### src/rtl/dpram_write_conflict.sv
// Dual-port RAM with read-first ports, port-A priority on same-address
// write collisions, and a registered collision flag.
module dpram_write_conflict #(
  parameter int unsigned DATA_WIDTH = 8,
  parameter int unsigned ADDR_WIDTH = 4
) (
  input  logic                  clk,
  input  logic                  rst_n,
  input  logic                  we_a,
  input  logic [ADDR_WIDTH-1:0] addr_a,
  input  logic [DATA_WIDTH-1:0] din_a,
  output logic [DATA_WIDTH-1:0] dout_a,
  input  logic                  we_b,
  input  logic [ADDR_WIDTH-1:0] addr_b,
  input  logic [DATA_WIDTH-1:0] din_b,
  output logic [DATA_WIDTH-1:0] dout_b,
  output logic                  conflict
);

  localparam int unsigned DEPTH = 2 ** ADDR_WIDTH;

  logic [DATA_WIDTH-1:0] mem_q [DEPTH];
  logic [DATA_WIDTH-1:0] dout_a_q;
  logic [DATA_WIDTH-1:0] dout_b_q;
  logic                  conflict_q;
  logic                  conflict_d;
  logic                  we_b_eff_c;

  // Collision detect; port B's write is dropped when it collides with port A.
  always_comb begin
    conflict_d = 1'b0;
    we_b_eff_c = we_b;
    if (we_a && we_b && (addr_a == addr_b)) begin
      conflict_d = 1'b1;
      we_b_eff_c = 1'b0;
    end
  end

  // Storage array; reset clears every word without needing a clock edge.
  always_ff @(posedge clk or negedge rst_n) begin
    if (!rst_n) begin
      for (int i = 0; i < int'(DEPTH); i++) begin
        mem_q[i] <= '0;
      end
    end else begin
      if (we_b_eff_c) begin
        mem_q[addr_b] <= din_b;
      end
      if (we_a) begin
        mem_q[addr_a] <= din_a;
      end
    end
  end

  // Read-first output registers and collision flag.
  always_ff @(posedge clk or negedge rst_n) begin
    if (!rst_n) begin
      dout_a_q   <= '0;
      dout_b_q   <= '0;
      conflict_q <= 1'b0;
    end else begin
      dout_a_q   <= mem_q[addr_a];
      dout_b_q   <= mem_q[addr_b];
      conflict_q <= conflict_d;
    end
  end

  assign dout_a   = dout_a_q;
  assign dout_b   = dout_b_q;
  assign conflict = conflict_q;

endmodule

### config.mk
export PLATFORM = asap7
export DESIGN_NAME = dpram_write_conflict
export DESIGN_NICKNAME = d
export VERILOG_FILES = /design/src/rtl/dpram_write_conflict.sv
export SDC_FILE = /design/constraint.sdc
export NUM_CORES = 1
export LEC_CHECK = 0
export CAP_MARGIN = 20
export CORE_ASPECT_RATIO = 1.5
export CORE_MARGIN = 1.2
export CORE_UTILIZATION = 55
export CORNER = TC
export DETAILED_ROUTE_END_ITERATION = 10
export DONT_BUFFER_PORTS = 1
export GPL_TIMING_DRIVEN = 0
export MAX_ROUTING_LAYER = M5
export PLACE_DENSITY = 0.8
export SLEW_MARGIN = 20
export SYNTH_ARGS = -nofsm -noshare
export SYNTH_HDL_FRONTEND = slang
export SYNTH_SLANG_ARGS = --single-unit
### constraint.sdc
# times in ps, capacitances in fF
create_clock -name clk -period 320 [get_ports clk]
set_input_delay 96 -clock clk [delete_from_list [all_inputs] [get_ports clk]]
set_output_delay 96 -clock clk [all_outputs]
set_load 2 [all_outputs]
Word level (Yosys, flattened, before mapping)
Index checks and enable logic that the tools add are counted.
Cells by class
  reductions and logical operators: 4
  shifts and indexed selects: 0
  div/mod/pow operators: 0
  bitwise gates (word level): 2
  $add $sub $neg: 0
  $mul: 0
  equal/unequal tests: 1
  magnitude comparators: 4
  mux-type cells: 16
Operators with widths (number)
  $bwmux 128: 2
  $mux 128: 2
  $bmux 8 s4: 2
  $demux 8 s4: 2
  $mux 8: 6
  $ge 5x5->1 const B: 2
  $lt 5x1->1 const B: 2
  $not 4->5: 2
  $eq 4x4->1: 1
  $logic_and 1x1->1: 4
  $mux 1: 2
Word-level totals
  latch bits: 0
  memories kept: 0
  ROM bits: 0
  input port bits: 28
  output and inout bits: 17
  bits in writable memories: 0
  flip-flop bits (word level): 145

Longest topological paths before layout
Gate-level depths: netlist (run 1).
  word-level depth: 9
  gate-level depth with buffers: 8

Least setup slack after synthesis (run 1)
No wires, ideal clock.
  path kind: in2reg
  start: input addr_a[1]
  end: register mem_q[6] (netlist bit)
  library setup time: 26.3 ps
  setup slack: -17.4 ps
  cell stages on the path: 8
  buffers on the path: 3
  arrival time: 311.1 ps
  cells stage by stage: BUFx3 > INVx3 > AO222x2 > OR3x2 > BUFx6f > BUFx12f > AO32x1 > OAI22x1
Between the ends
  longest elaborated chain between the ends: 7
  elaborated cells on any way between the ends: 12
  classes of those cells: order compare (2); eq/ne (1); mux (6); bitwise (1); reduce/logical (2)
RTL lines
  start: declaration: RTL line 10  | input logic [ADDR_WIDTH-1:0] addr_a,
  $not 4->5 (implied by the code): RTL line 50  | mem_q[addr_a] <= din_a;
  $ge 5x5->1 (implied by the code) or $lt 5x1->1 (tied branches): RTL line 50
  $logic_and 1x1->1 (implied by the code): RTL line 50
  $mux 8 (implied by the code): RTL line 50
  $demux 8 s4: RTL line 50
  $bwmux 128: RTL line 50
  $mux 128 *: RTL line 49  | if (we_a) begin
  end signal: indexed assignment: RTL line 47  | mem_q[addr_b] <= din_b;
  end signal: indexed assignment: RTL line 50
  end: declaration: RTL line 22  | logic [DATA_WIDTH-1:0] mem_q [DEPTH];
Every way passes the cells marked *; elsewhere a longest branch is shown, timed or not.

Final worst setup path (run 1)
  start: input addr_b[2]
  end: register mem_q[9] (netlist bit)
Between the ends
  longest elaborated chain between the ends: 9
  elaborated cells on any way between the ends: 13
  classes of those cells: order compare (2); eq/ne (1); mux (7); bitwise (1); reduce/logical (2)
RTL lines
  start: declaration: RTL line 14  | input logic [ADDR_WIDTH-1:0] addr_b,
  $not 4->5 (implied by the code): RTL line 47
  $ge 5x5->1 (implied by the code) or $lt 5x1->1 (tied branches): RTL line 47
  $logic_and 1x1->1 (implied by the code): RTL line 47
  $mux 8 (implied by the code): RTL line 47
  $demux 8 s4: RTL line 47
  $bwmux 128: RTL line 47
  $mux 128 *: RTL line 46  | if (we_b_eff_c) begin
  $bwmux 128: RTL line 50
  $mux 128 *: RTL line 49
Marked as above.

==> results of run 1 <==
-- cell usage after synthesis (all sizes together) (8+ instances only) --
master,count
AND2,91
AND3,150
AO21,89
AOI21,10
AOI221,85
BUF,120
DFFASRHQN,145
INV,139
NAND2,173
NAND3,16
NOR2,44
OA21,17
OA211,135
OA221,8
OR2,16
OR3,34
-- where the power goes --
part           internal (mW)  switching, mW
Sequential             0.666          0.116
Combinational          0.314          0.343
Clock                  0.289          0.222
Total                   1.27          0.681
-- flip-flops by register name, indices dropped and copies added (netlist names) --
register  count
conflict      1
mem_q       128
dout_a        8
dout_b        8
-- kinds of logic after synthesis --
logic type      Yosys count  share of synthesized area, %
compound gates          366                         29.02
buf+inv                 259                         9.427
flops                   145                         32.76
other cells               1                       0.02607
simple gates            530                         28.77
-- critical path, cell delays in order --
cell	delay [ps]
BUFx2	32
AND2x2	31
BUFx2	33
BUFx2	42
AND4x1	58
OA211x2	40
-- layout make-up --
cell class              instances  area [um^2]  area share, %
clock inverters                 7       0.5978         0.3228
multi-input cells             896        96.97          52.36
plain buffers                 120        10.06          5.432
repair buffers                  4        1.123         0.6062
tie cells                     145        6.342          3.424
inverters                     139        6.226          3.361
flip-flops and latches        145        54.97          29.68
clock buffers                  23        4.374          2.362
well taps                     156        4.549          2.456
-- metal layers --
| layer | global-route usage, % | wire length [um] | up-vias |
|---|---|---|---|
| M6 | - | 0 | 0 |
| M7 | - | 0 | - |
| M5 | 8.796 | 469 | 0 |
| M2 | 32.98 | 1425 | 7782 |
| M3 | 35.13 | 2779 | 1724 |
| M4 | 4.696 | 905 | 335 |
| M1 | - | - | 4771 |
-- worst paths after layout --
path                                      start              endpoint  slack (ps)  cells after the start
setup / recovery                      addr_b[2]    mem_q[9]$_DFF_PN0_          49                      6
setup reg to reg           mem_q[108]$_DFF_PN0_   dout_b[4]$_DFF_PN0_          91                      5
hold reg to reg             mem_q[29]$_DFF_PN0_   mem_q[29]$_DFF_PN0_          74                      2
max in group asynchronous                 rst_n  mem_q[120]$_DFF_PN0_         193                      3
min in group asynchronous                 rst_n   mem_q[52]$_DFF_PN0_          21                      2
hold / removal                         din_a[6]   mem_q[22]$_DFF_PN0_          11                      1
-- through the flow --
step	hold slack [ps]	total power, mW
after floorplan	69.65	1.305
after global placement	72.12	1.406
after detailed placement	73.30	1.415
after CTS	10.06	1.925
after global routing	7.139	1.988
final	10.89	1.950
-- placed cells by master (no fill, tap or decap) --
cell type	instances
OR3x2	1
OA21x2	17
AO221x1	1
NAND3x1	16
INVx1	135
OA221x2	8
NAND2x1	162
AOI221x1	85
BUFx24	2
AO22x1	5
BUFx2	106
AND4x1	6
BUFx10	18
DFFASRHQNx1	145
AO32x1	6
AOI21x1	10
BUFx8	4
BUFx4f	1
AOI22x1	1
OA211x2	135
TIEHIx1	145
AND2x2	91
INVx4	1
NAND2x2	11
NOR2x1	44
BUFx12f	3
INVx6	1
BUFx4	1
AND3x1	150
INVx5	3
AO21x1	89
OR3x1	33
AOI211x1	2
BUFx3	3
INVx2	2
BUFx6f	9
OAI22x1	6
AO222x2	1
OR2x2	16
INVx3	4
==> impl_metrics.env, run 1 <==
export IMPL_run_status="complete, no violations"
export IMPL_syn_cell_area_um2=167.8
export IMPL_worstSetupStartpointType="input port"
export IMPL_min_period_ps=271.4
export IMPL_io_buffers=0
export IMPL_cap_violations=0
export IMPL_synth_cells=1301
export IMPL_final_cells=1635
export IMPL_clock_path_buffers=2
export IMPL_fill_cells=1596
export IMPL_dieArea_um2=396.4
export IMPL_dpl_cell_count=1601
export IMPL_tightestPinTransition_ps=137.7
export IMPL_fin_ws_ps=48.64
export IMPL_fin_skew_ps=6.544
export IMPL_vias=14610
export IMPL_diodes=0
export IMPL_antenna_left=0
export IMPL_power_density_nw_per_um2=10530
export IMPL_via_per_inst=8.937
export IMPL_fin_tns_setup_ps=0
export IMPL_layout_drive_gt1_share_pct=29.61
export IMPL_grt_pass1_vias=12270
export IMPL_yosysSeqAreaShare_pct=32.76
export IMPL_peakVddDrop_mv=3.545
export IMPL_async_flop_share_pct=100.0
export IMPL_ys_flop_type="DFFASRHQNx1"
export IMPL_cp_data_arrival_time_ps=337
export IMPL_hold_buffers=1
export IMPL_routed_wl_um=5579
export IMPL_timing_worst_setup_path_type="input port to flip-flop"
export IMPL_ys_ff_latch=145
export IMPL_synth_top_area_share_pct=32.76
export IMPL_drcViolationCount=0
export IMPL_hp_class="input port to flip-flop"
export IMPL_gp_congestion=0.8369
export IMPL_rsz0062_at_grt="false"
export IMPL_numCtsBuffers=17
export IMPL_grt_start_max_net_pins=146
export IMPL_grt_ovfl_total=0
export IMPL_ys_warn_count=1
export IMPL_fp_dieH_um=23.79
export IMPL_netlist_cell_type_count=33
export IMPL_cts_htree_levels=4
export IMPL_cts_tree="done"
export IMPL_path_max_fanout=10
export IMPL_clock_sinks=145
export IMPL_finalHoldViolations=0
export IMPL_die_w_um=16.66
export IMPL_p_leak_nw=127.3
export IMPL_start_util_pct=56.10
export IMPL_fmax_mhz=3685
export IMPL_nets=1496
export IMPL_area_growth_pct=10.37
export IMPL_syn_area_per_cell_um2=0.1290
export IMPL_final_max_slew_viol_count=0
export IMPL_fin_crit_sh_pct=84.80
export IMPL_fin_util_pct=61.92
export IMPL_drt_first_iter_violations=445
export IMPL_slew_headroom_pct=56.98
export IMPL_dp_hpwl_um=4154
export IMPL_worst_ep_required_time_ps=385
export IMPL_dr_pass1_iters=5
export IMPL_grt_pass1_wl_um=7838
export IMPL_cts_setup_buffers=0
export IMPL_clock_latency_ps=92
export IMPL_drt_wirelength_per_cell_um=3.412
export IMPL_io_pins=45
export IMPL_synth_top_cells_by_area="DFFASRHQNx1, AOI221x1, OA211x2"
export IMPL_fin_area_um2=185.2
export IMPL_rows=78
export IMPL_core_um2=299.1
export IMPL_dp_slack_ps=-28.20
export IMPL_synth_top_area_cell="DFFASRHQNx1"
export IMPL_track_usage_pct=21.73
export IMPL_clkTransAtPathRegs_ps=15
export IMPL_dpl_cell_area_um2=179.1
export IMPL_finalSetupViolCount=0
export IMPL_end_kind="flip-flop"
export IMPL_cts_root_buf="BUFx4"
Power figures use the tool's default switching activity.
==> run 2: changes to the inputs <==
Settings changed: ABC_AREA from default to 1, PLACE_DENSITY 0.8 to 0.77.
Clock period 320 ps to 270 ps, I/O delays scaled along.
==> run 2 against run 1 <==
  * Flip-flop and latch count stayed put
  * Synthesized area is 7.7% higher
  * Core utilization is 0.80 points higher
  * Total power is 30% higher
  * Critical path type unchanged
  * Critical endpoint is now dout_a[3]$_DFF_PN0_
==> impl_metrics.env, run 2 <==
export IMPL_grt_pass1_vias=12290
export IMPL_area_growth_pct=11.86
export IMPL_final_cells=1717
export IMPL_start_util_pct=56.07
export IMPL_syn_area_per_cell_um2=0.1312
export IMPL_fin_area_um2=202.2
export IMPL_drcViolationCount=0
export IMPL_fin_util_pct=62.72
export IMPL_io_buffers=0
export IMPL_fin_tns_setup_ps=0
export IMPL_die_w_um=17.20
export IMPL_synthTopCellsByCount="AOI21x1, INVx1, NOR2x1"
export IMPL_final_max_slew_viol_count=0
export IMPL_io_pins=45
export IMPL_dieArea_um2=423.2
export IMPL_synth_top_area_share_pct=30.41
export IMPL_synth_compound_area_share_pct=39.17
export IMPL_peakVddDrop_mv=5.600
export IMPL_layout_drive_gt1_share_pct=23.79
export IMPL_min_period_ps=246.9
export IMPL_ys_warn_count=1
export IMPL_fp_dieH_um=24.60
export IMPL_fill_cells=1796
export IMPL_rsz0062_at_grt="false"
export IMPL_routed_wl_um=5054
export IMPL_cts_root_buf="BUFx8"
export IMPL_synthAdderAreaFrac_pct=0
export IMPL_run_status="complete, no violations"
export IMPL_cp_data_arrival_time_ps=300
export IMPL_tightestPinTransition_ps=109.3
export IMPL_cp_slowest_stage_delay_ps=59
export IMPL_critPathSlowestCell="BUFx2"
export IMPL_slew_headroom_pct=65.86
export IMPL_layout_commonest_cell="AOI21x1"
export IMPL_cts_tree="done"
export IMPL_r2r_setup_slack_ps=70
export IMPL_antenna_left=0
export IMPL_vias=13390
export IMPL_largest_register="mem_q"
export IMPL_path_cells="BUFx6f > NOR2x1 > BUFx2 > AOI22x1 > AOI21x1 > NOR2x1 > NAND3x1"
export IMPL_clock_latency_ps=81
export IMPL_fmax_mhz=4050
export IMPL_fin_skew_ps=6.706
export IMPL_via_per_inst=7.796
export IMPL_dpl_cell_area_um2=194.1
export IMPL_diodes=0
export IMPL_power_density_nw_per_um2=12530
export IMPL_synth_top_area_cell="DFFASRHQNx1"
export IMPL_cts_htree_levels=4
export IMPL_yosysSeqAreaShare_pct=30.41
export IMPL_syn_cell_area_um2=180.8
export IMPL_yosys_cell_count_top_type="AOI21x1"
export IMPL_dpl_cell_count=1684
export IMPL_drt_wirelength_per_cell_um=2.944
export IMPL_synth_cells=1378
export IMPL_largest_reg_flops=128
export IMPL_grt_pass1_wl_um=7441
export IMPL_dr_pass1_iters=4
export IMPL_finalHoldViolations=0
export IMPL_end_kind="flip-flop"
export IMPL_worstSetupStartpointType="input port"
export IMPL_path_max_fanout=10
export IMPL_hp_class="input port to async pin"
export IMPL_nets=1572
export IMPL_worst_ep_required_time_ps=323
export IMPL_finalSetupViolCount=0
export IMPL_netlist_cell_type_count=29
export IMPL_layout_common_cells="AOI21x1, INVx1, NOR2x1"
export IMPL_async_flop_share_pct=100.0
export IMPL_total_power_mw=2.533
export IMPL_cap_violations=0
export IMPL_timing_worst_setup_path_type="input port to flip-flop"
export IMPL_rows=81
export IMPL_fin_ws_ps=23.06
export IMPL_path_common_cell="NOR2x1"
export IMPL_fin_crit_sh_pct=91.46
export IMPL_synth_xor_area_share_pct=0.3710
export IMPL_synth_comb_area_leader="compound AO/OA/AOI/OAI gates"
export IMPL_core_um2=322.4
export IMPL_synth_top_cells_by_area="DFFASRHQNx1, AOI21x1, OAI21x1"
export IMPL_track_usage_pct=18.97
export IMPL_route_m4_wl_um=550
export IMPL_dp_slack_ps=-46.59
export IMPL_gp_congestion=0.7116
export IMPL_p_leak_nw=162.0
export IMPL_grt_start_max_net_pins=146
export IMPL_ys_ff_latch=145
export IMPL_synthSimpleGateAreaFrac_pct=17.45
export IMPL_clock_sinks=145
export IMPL_fin_hold_ws_ps=3.194
export IMPL_drt_first_iter_violations=169
export IMPL_wl_m2_um=1444
export IMPL_clkTransAtPathRegs_ps=13
export IMPL_numCtsBuffers=17
export IMPL_cp_top_family="simple AND/OR/NAND/NOR gates"
export IMPL_dp_hpwl_um=3890
export IMPL_dr_wl_m3_um=2816
export IMPL_grt_ovfl_total=0
export IMPL_ys_flop_type="DFFASRHQNx1"
export IMPL_cp_buffers_inverters=2
export IMPL_clock_path_buffers=2
[run 2: cell count changes after synthesis, sizes merged, moves of 18 or more]
cell / before / now
AND3: 150 / 16
NAND2: 173 / 17
NOR2: 44 / 160
AND2: 91 / 133
OA211: 135 / 0
INV: 139 / 173
OAI21: 0 / 146
OR3: 34 / 16
AO21: 89 / 0
AO22: 5 / 32
AOI221: 85 / 0
OA22: 0 / 64
AOI21: 10 / 305
AOI22: 1 / 32
[run 2: layer usage]
| layer | track usage, % | part of all wire, % | vias to the layer above |
|---|---|---|---|
| M3 | 33.40 | 56 | 1022 |
| M4 | 2.991 | 11 | 122 |
| M6 | - | 0 | 0 |
| M7 | - | 0 | - |
| M1 | - | - | 4776 |
| M5 | 5.418 | 4.8 | 0 |
| M2 | 28.50 | 29 | 7465 |
[run 2: what timing repair did]
action                                 CTS  global route
hold buffers                             1             0
endpoints found under the hold margin  145             0
setup buffers                            0             0
[run 2: area by class of cell]
class | count | area (um^2) | share of cell area [%]
multi-input cells | 934 | 103.2 | 51.03
flip-flops and latches | 145 | 54.97 | 27.18
plain buffers | 125 | 17.18 | 8.494
inverters | 173 | 7.757 | 3.836
clock buffers | 23 | 6.444 | 3.187
tie cells | 145 | 6.342 | 3.136
well taps | 162 | 4.724 | 2.336
repair buffers | 3 | 1.050 | 0.5191
clock inverters | 7 | 0.5686 | 0.2812
[run 2: final timing paths]
check | start | endpoint | cells past startpoint
setup / recovery | addr_a[1] | dout_a[3]$_DFF_PN0_ | 7
hold / removal | rst_n | mem_q[31]$_DFF_PN0_ | 1
hold reg to reg | mem_q[45]$_DFF_PN0_ | mem_q[45]$_DFF_PN0_ | 3
max in group asynchronous | rst_n | mem_q[106]$_DFF_PN0_ | 2
setup reg to reg | mem_q[100]$_DFF_PN0_ | dout_a[4]$_DFF_PN0_ | 5
min in group clk | addr_a[0] | conflict$_DFF_PN0_ | 3
[run 2: logic make-up after synthesis]
group / count (synthesis)
AO/OA/AOI/OAI: 579
XOR/XNOR: 4
buffers and inverters: 298
flip-flops: 145
other: 1
AND/OR/NAND/NOR: 351
[run 2: report_power, final]
part           leakage (nW)  internal, mW  switching, mW  total, mW
Combinational           126         0.311          0.534      0.845
Sequential             25.5         0.783         0.0920      0.875
Clock                  10.7         0.512          0.302      0.814
[run 2: worst reg2reg max path, stage by stage (launching register included)]
cell         delay, ps
DFFASRHQNx1         67
INVx1               29
AOI22x1             21
AOI21x1             19
NOR2x1              19
NAND3x1             20
==> run 3: changes to the inputs <==
Settings changed: ABC_AREA 1 to 0.
==> run 3 against run 2 <==
  * Clock skew is 0.48 ps higher
  * Worst hold slack better by 3.4 ps
  * Sequential power is 5.8% higher
  * Cell area is 7.5% lower
  * Fmax is 3.4% lower
  * Largest cell class unchanged
  * Flip-flop and latch count stayed put
  * Die area is 6.3% lower
==> impl_metrics.env, run 3 (same netlist as run 1, synthesis figures left out) <==
export IMPL_die_w_um=16.66
export IMPL_min_period_ps=255.5
export IMPL_fmax_mhz=3913
export IMPL_clock_path_buffers=2
export IMPL_path_max_fanout=10
export IMPL_hp_class="input port to flip-flop"
export IMPL_gp_congestion=0.8149
export IMPL_cp_slowest_stage_delay_ps=58
export IMPL_largest_reg_flops=128
export IMPL_finalHoldViolations=0
export IMPL_cts_tree="done"
export IMPL_dr_pass1_iters=4
export IMPL_final_cells=1638
export IMPL_largest_register="mem_q"
export IMPL_dieArea_um2=396.4
export IMPL_route_m4_wl_um=871
export IMPL_power_density_nw_per_um2=12240
export IMPL_vias=14630
export IMPL_clock_latency_ps=93
export IMPL_clock_sinks=145
export IMPL_finalSetupViolCount=0
export IMPL_rsz0062_at_grt="false"
export IMPL_rows=78
export IMPL_cap_violations=0
export IMPL_antenna_left=0
export IMPL_dr_wl_m3_um=2896
export IMPL_grt_pass1_wl_um=7819
export IMPL_end_kind="flip-flop"
export IMPL_p_leak_nw=132.6
export IMPL_drcViolationCount=0
export IMPL_tightestPinTransition_ps=144.4
export IMPL_run_status="complete, no violations"
export IMPL_total_power_mw=2.291
export IMPL_worstSetupStartpointType="input port"
export IMPL_path_common_cell="BUFx2"
export IMPL_fill_cells=1658
export IMPL_nets=1500
export IMPL_final_max_slew_viol_count=0
export IMPL_start_util_pct=56.10
export IMPL_dp_hpwl_um=4175
export IMPL_slew_headroom_pct=54.86
export IMPL_dr_max_layer_used="M5"
export IMPL_cp_buffers_inverters=3
export IMPL_area_growth_pct=11.50
export IMPL_fin_util_pct=62.55
export IMPL_wl_m2_um=1483
export IMPL_fin_skew_ps=7.183
export IMPL_grt_pass1_vias=12270
export IMPL_timing_worst_setup_path_type="input port to flip-flop"
export IMPL_critPathSlowestCell="AND4x1"
export IMPL_path_cells="BUFx2 > AND2x2 > BUFx2 > BUFx2 > AND4x1 > OA211x2"
export IMPL_diodes=0
export IMPL_drt_first_iter_violations=554
export IMPL_dpl_cell_area_um2=181.0
export IMPL_layout_drive_gt1_share_pct=29.82
export IMPL_grt_ovfl_total=0
export IMPL_layout_common_cells="NAND2x1, AND3x1, DFFASRHQNx1, TIEHIx1"
export IMPL_core_um2=299.1
export IMPL_io_pins=45
export IMPL_clkTransAtPathRegs_ps=16
export IMPL_cts_root_buf="BUFx4"
export IMPL_cp_top_family="buffers and inverters"
export IMPL_fin_area_um2=187.1
export IMPL_peakVddDrop_mv=5.168
export IMPL_via_per_inst=8.933
export IMPL_layout_commonest_cell="NAND2x1"
export IMPL_fp_dieH_um=23.79
export IMPL_numCtsBuffers=17
export IMPL_cp_data_arrival_time_ps=322
export IMPL_cts_htree_levels=4
export IMPL_routed_wl_um=5611
export IMPL_dpl_cell_count=1601
export IMPL_worst_ep_required_time_ps=336
export IMPL_fin_crit_sh_pct=94.65
export IMPL_io_buffers=0
export IMPL_grt_start_max_net_pins=146
export IMPL_track_usage_pct=21.73
export IMPL_drt_wirelength_per_cell_um=3.426
## run 3: changes by cell type in the layout (fill, tap and decap cells not counted), sizes merged, moves of 27 or more
| cell | change |
|---|---|
| AOI21 | -295 |
| NAND2 | +156 |
| OAI21 | -146 |
| OA211 | +135 |
| AND3 | +134 |
| NOR2 | -116 |
| AO21 | +89 |
| AOI221 | +85 |
| OA22 | -64 |
| AND2 | -42 |
| INV | -33 |
| AOI22 | -31 |
| AO22 | -27 |
## run 3: path summary, 6_finish.rpt
path | start | cells past startpoint | endpoint | slack, ps
setup / recovery | addr_b[2] | 6 | mem_q[9]$_DFF_PN0_ | 14
hold / removal | din_a[5] | 1 | mem_q[5]$_DFF_PN0_ | 7
setup reg to reg | mem_q[108]$_DFF_PN0_ | 5 | dout_b[4]$_DFF_PN0_ | 43
hold reg to reg | mem_q[29]$_DFF_PN0_ | 2 | mem_q[29]$_DFF_PN0_ | 74
max in group asynchronous | rst_n | 3 | mem_q[81]$_DFF_PN0_ | 185
min in group asynchronous | rst_n | 3 | mem_q[97]$_DFF_PN0_ | 29
## run 3: power breakdown
group          total [mW]  internal [mW]  switching, mW
logic               0.783          0.377          0.405
clock network       0.581          0.319          0.262
registers           0.926          0.789          0.137
total                2.29           1.49          0.805
## run 3: routing by layer
| metal | vias to the layer above | track usage, % |
|---|---|---|
| M7 | - | - |
| M6 | 0 | - |
| M5 | 0 | 6.417 |
| M4 | 273 | 4.109 |
| M3 | 1580 | 36.75 |
| M2 | 8002 | 33.72 |
| M1 | 4778 | - |
## run 3: stage by stage
step / TNS [ps] / hold WS, ps / setup slack, ps
after global routing: 0 / 1.647 / 15.40
after detailed placement: -6623 / 62.70 / -62.63
after global placement: -6688 / 63.28 / -62.40
after CTS: 0 / 3.021 / 20.96
after floorplan: -3518 / 59.84 / -37.49
final: 0 / 6.620 / 14.46
## run 3: repair_timing
item,CTS,global route
endpoints found under the hold margin,149,10
hold buffers,4,2
setup buffers,0,0
## run 3: area by class of cell
class                   count  area [um^2]  area share (%)
repair buffers              8        1.414          0.7559
clock buffers              21        4.024           2.151
plain buffers             120        11.91           6.367
multi-input cells         896        96.99           51.84
clock inverters             8       0.6707          0.3585
tie cells                 145        6.342           3.390
well taps                 156        4.549           2.431
inverters                 139        6.226           3.328
flip-flops and latches    145        54.97           29.38
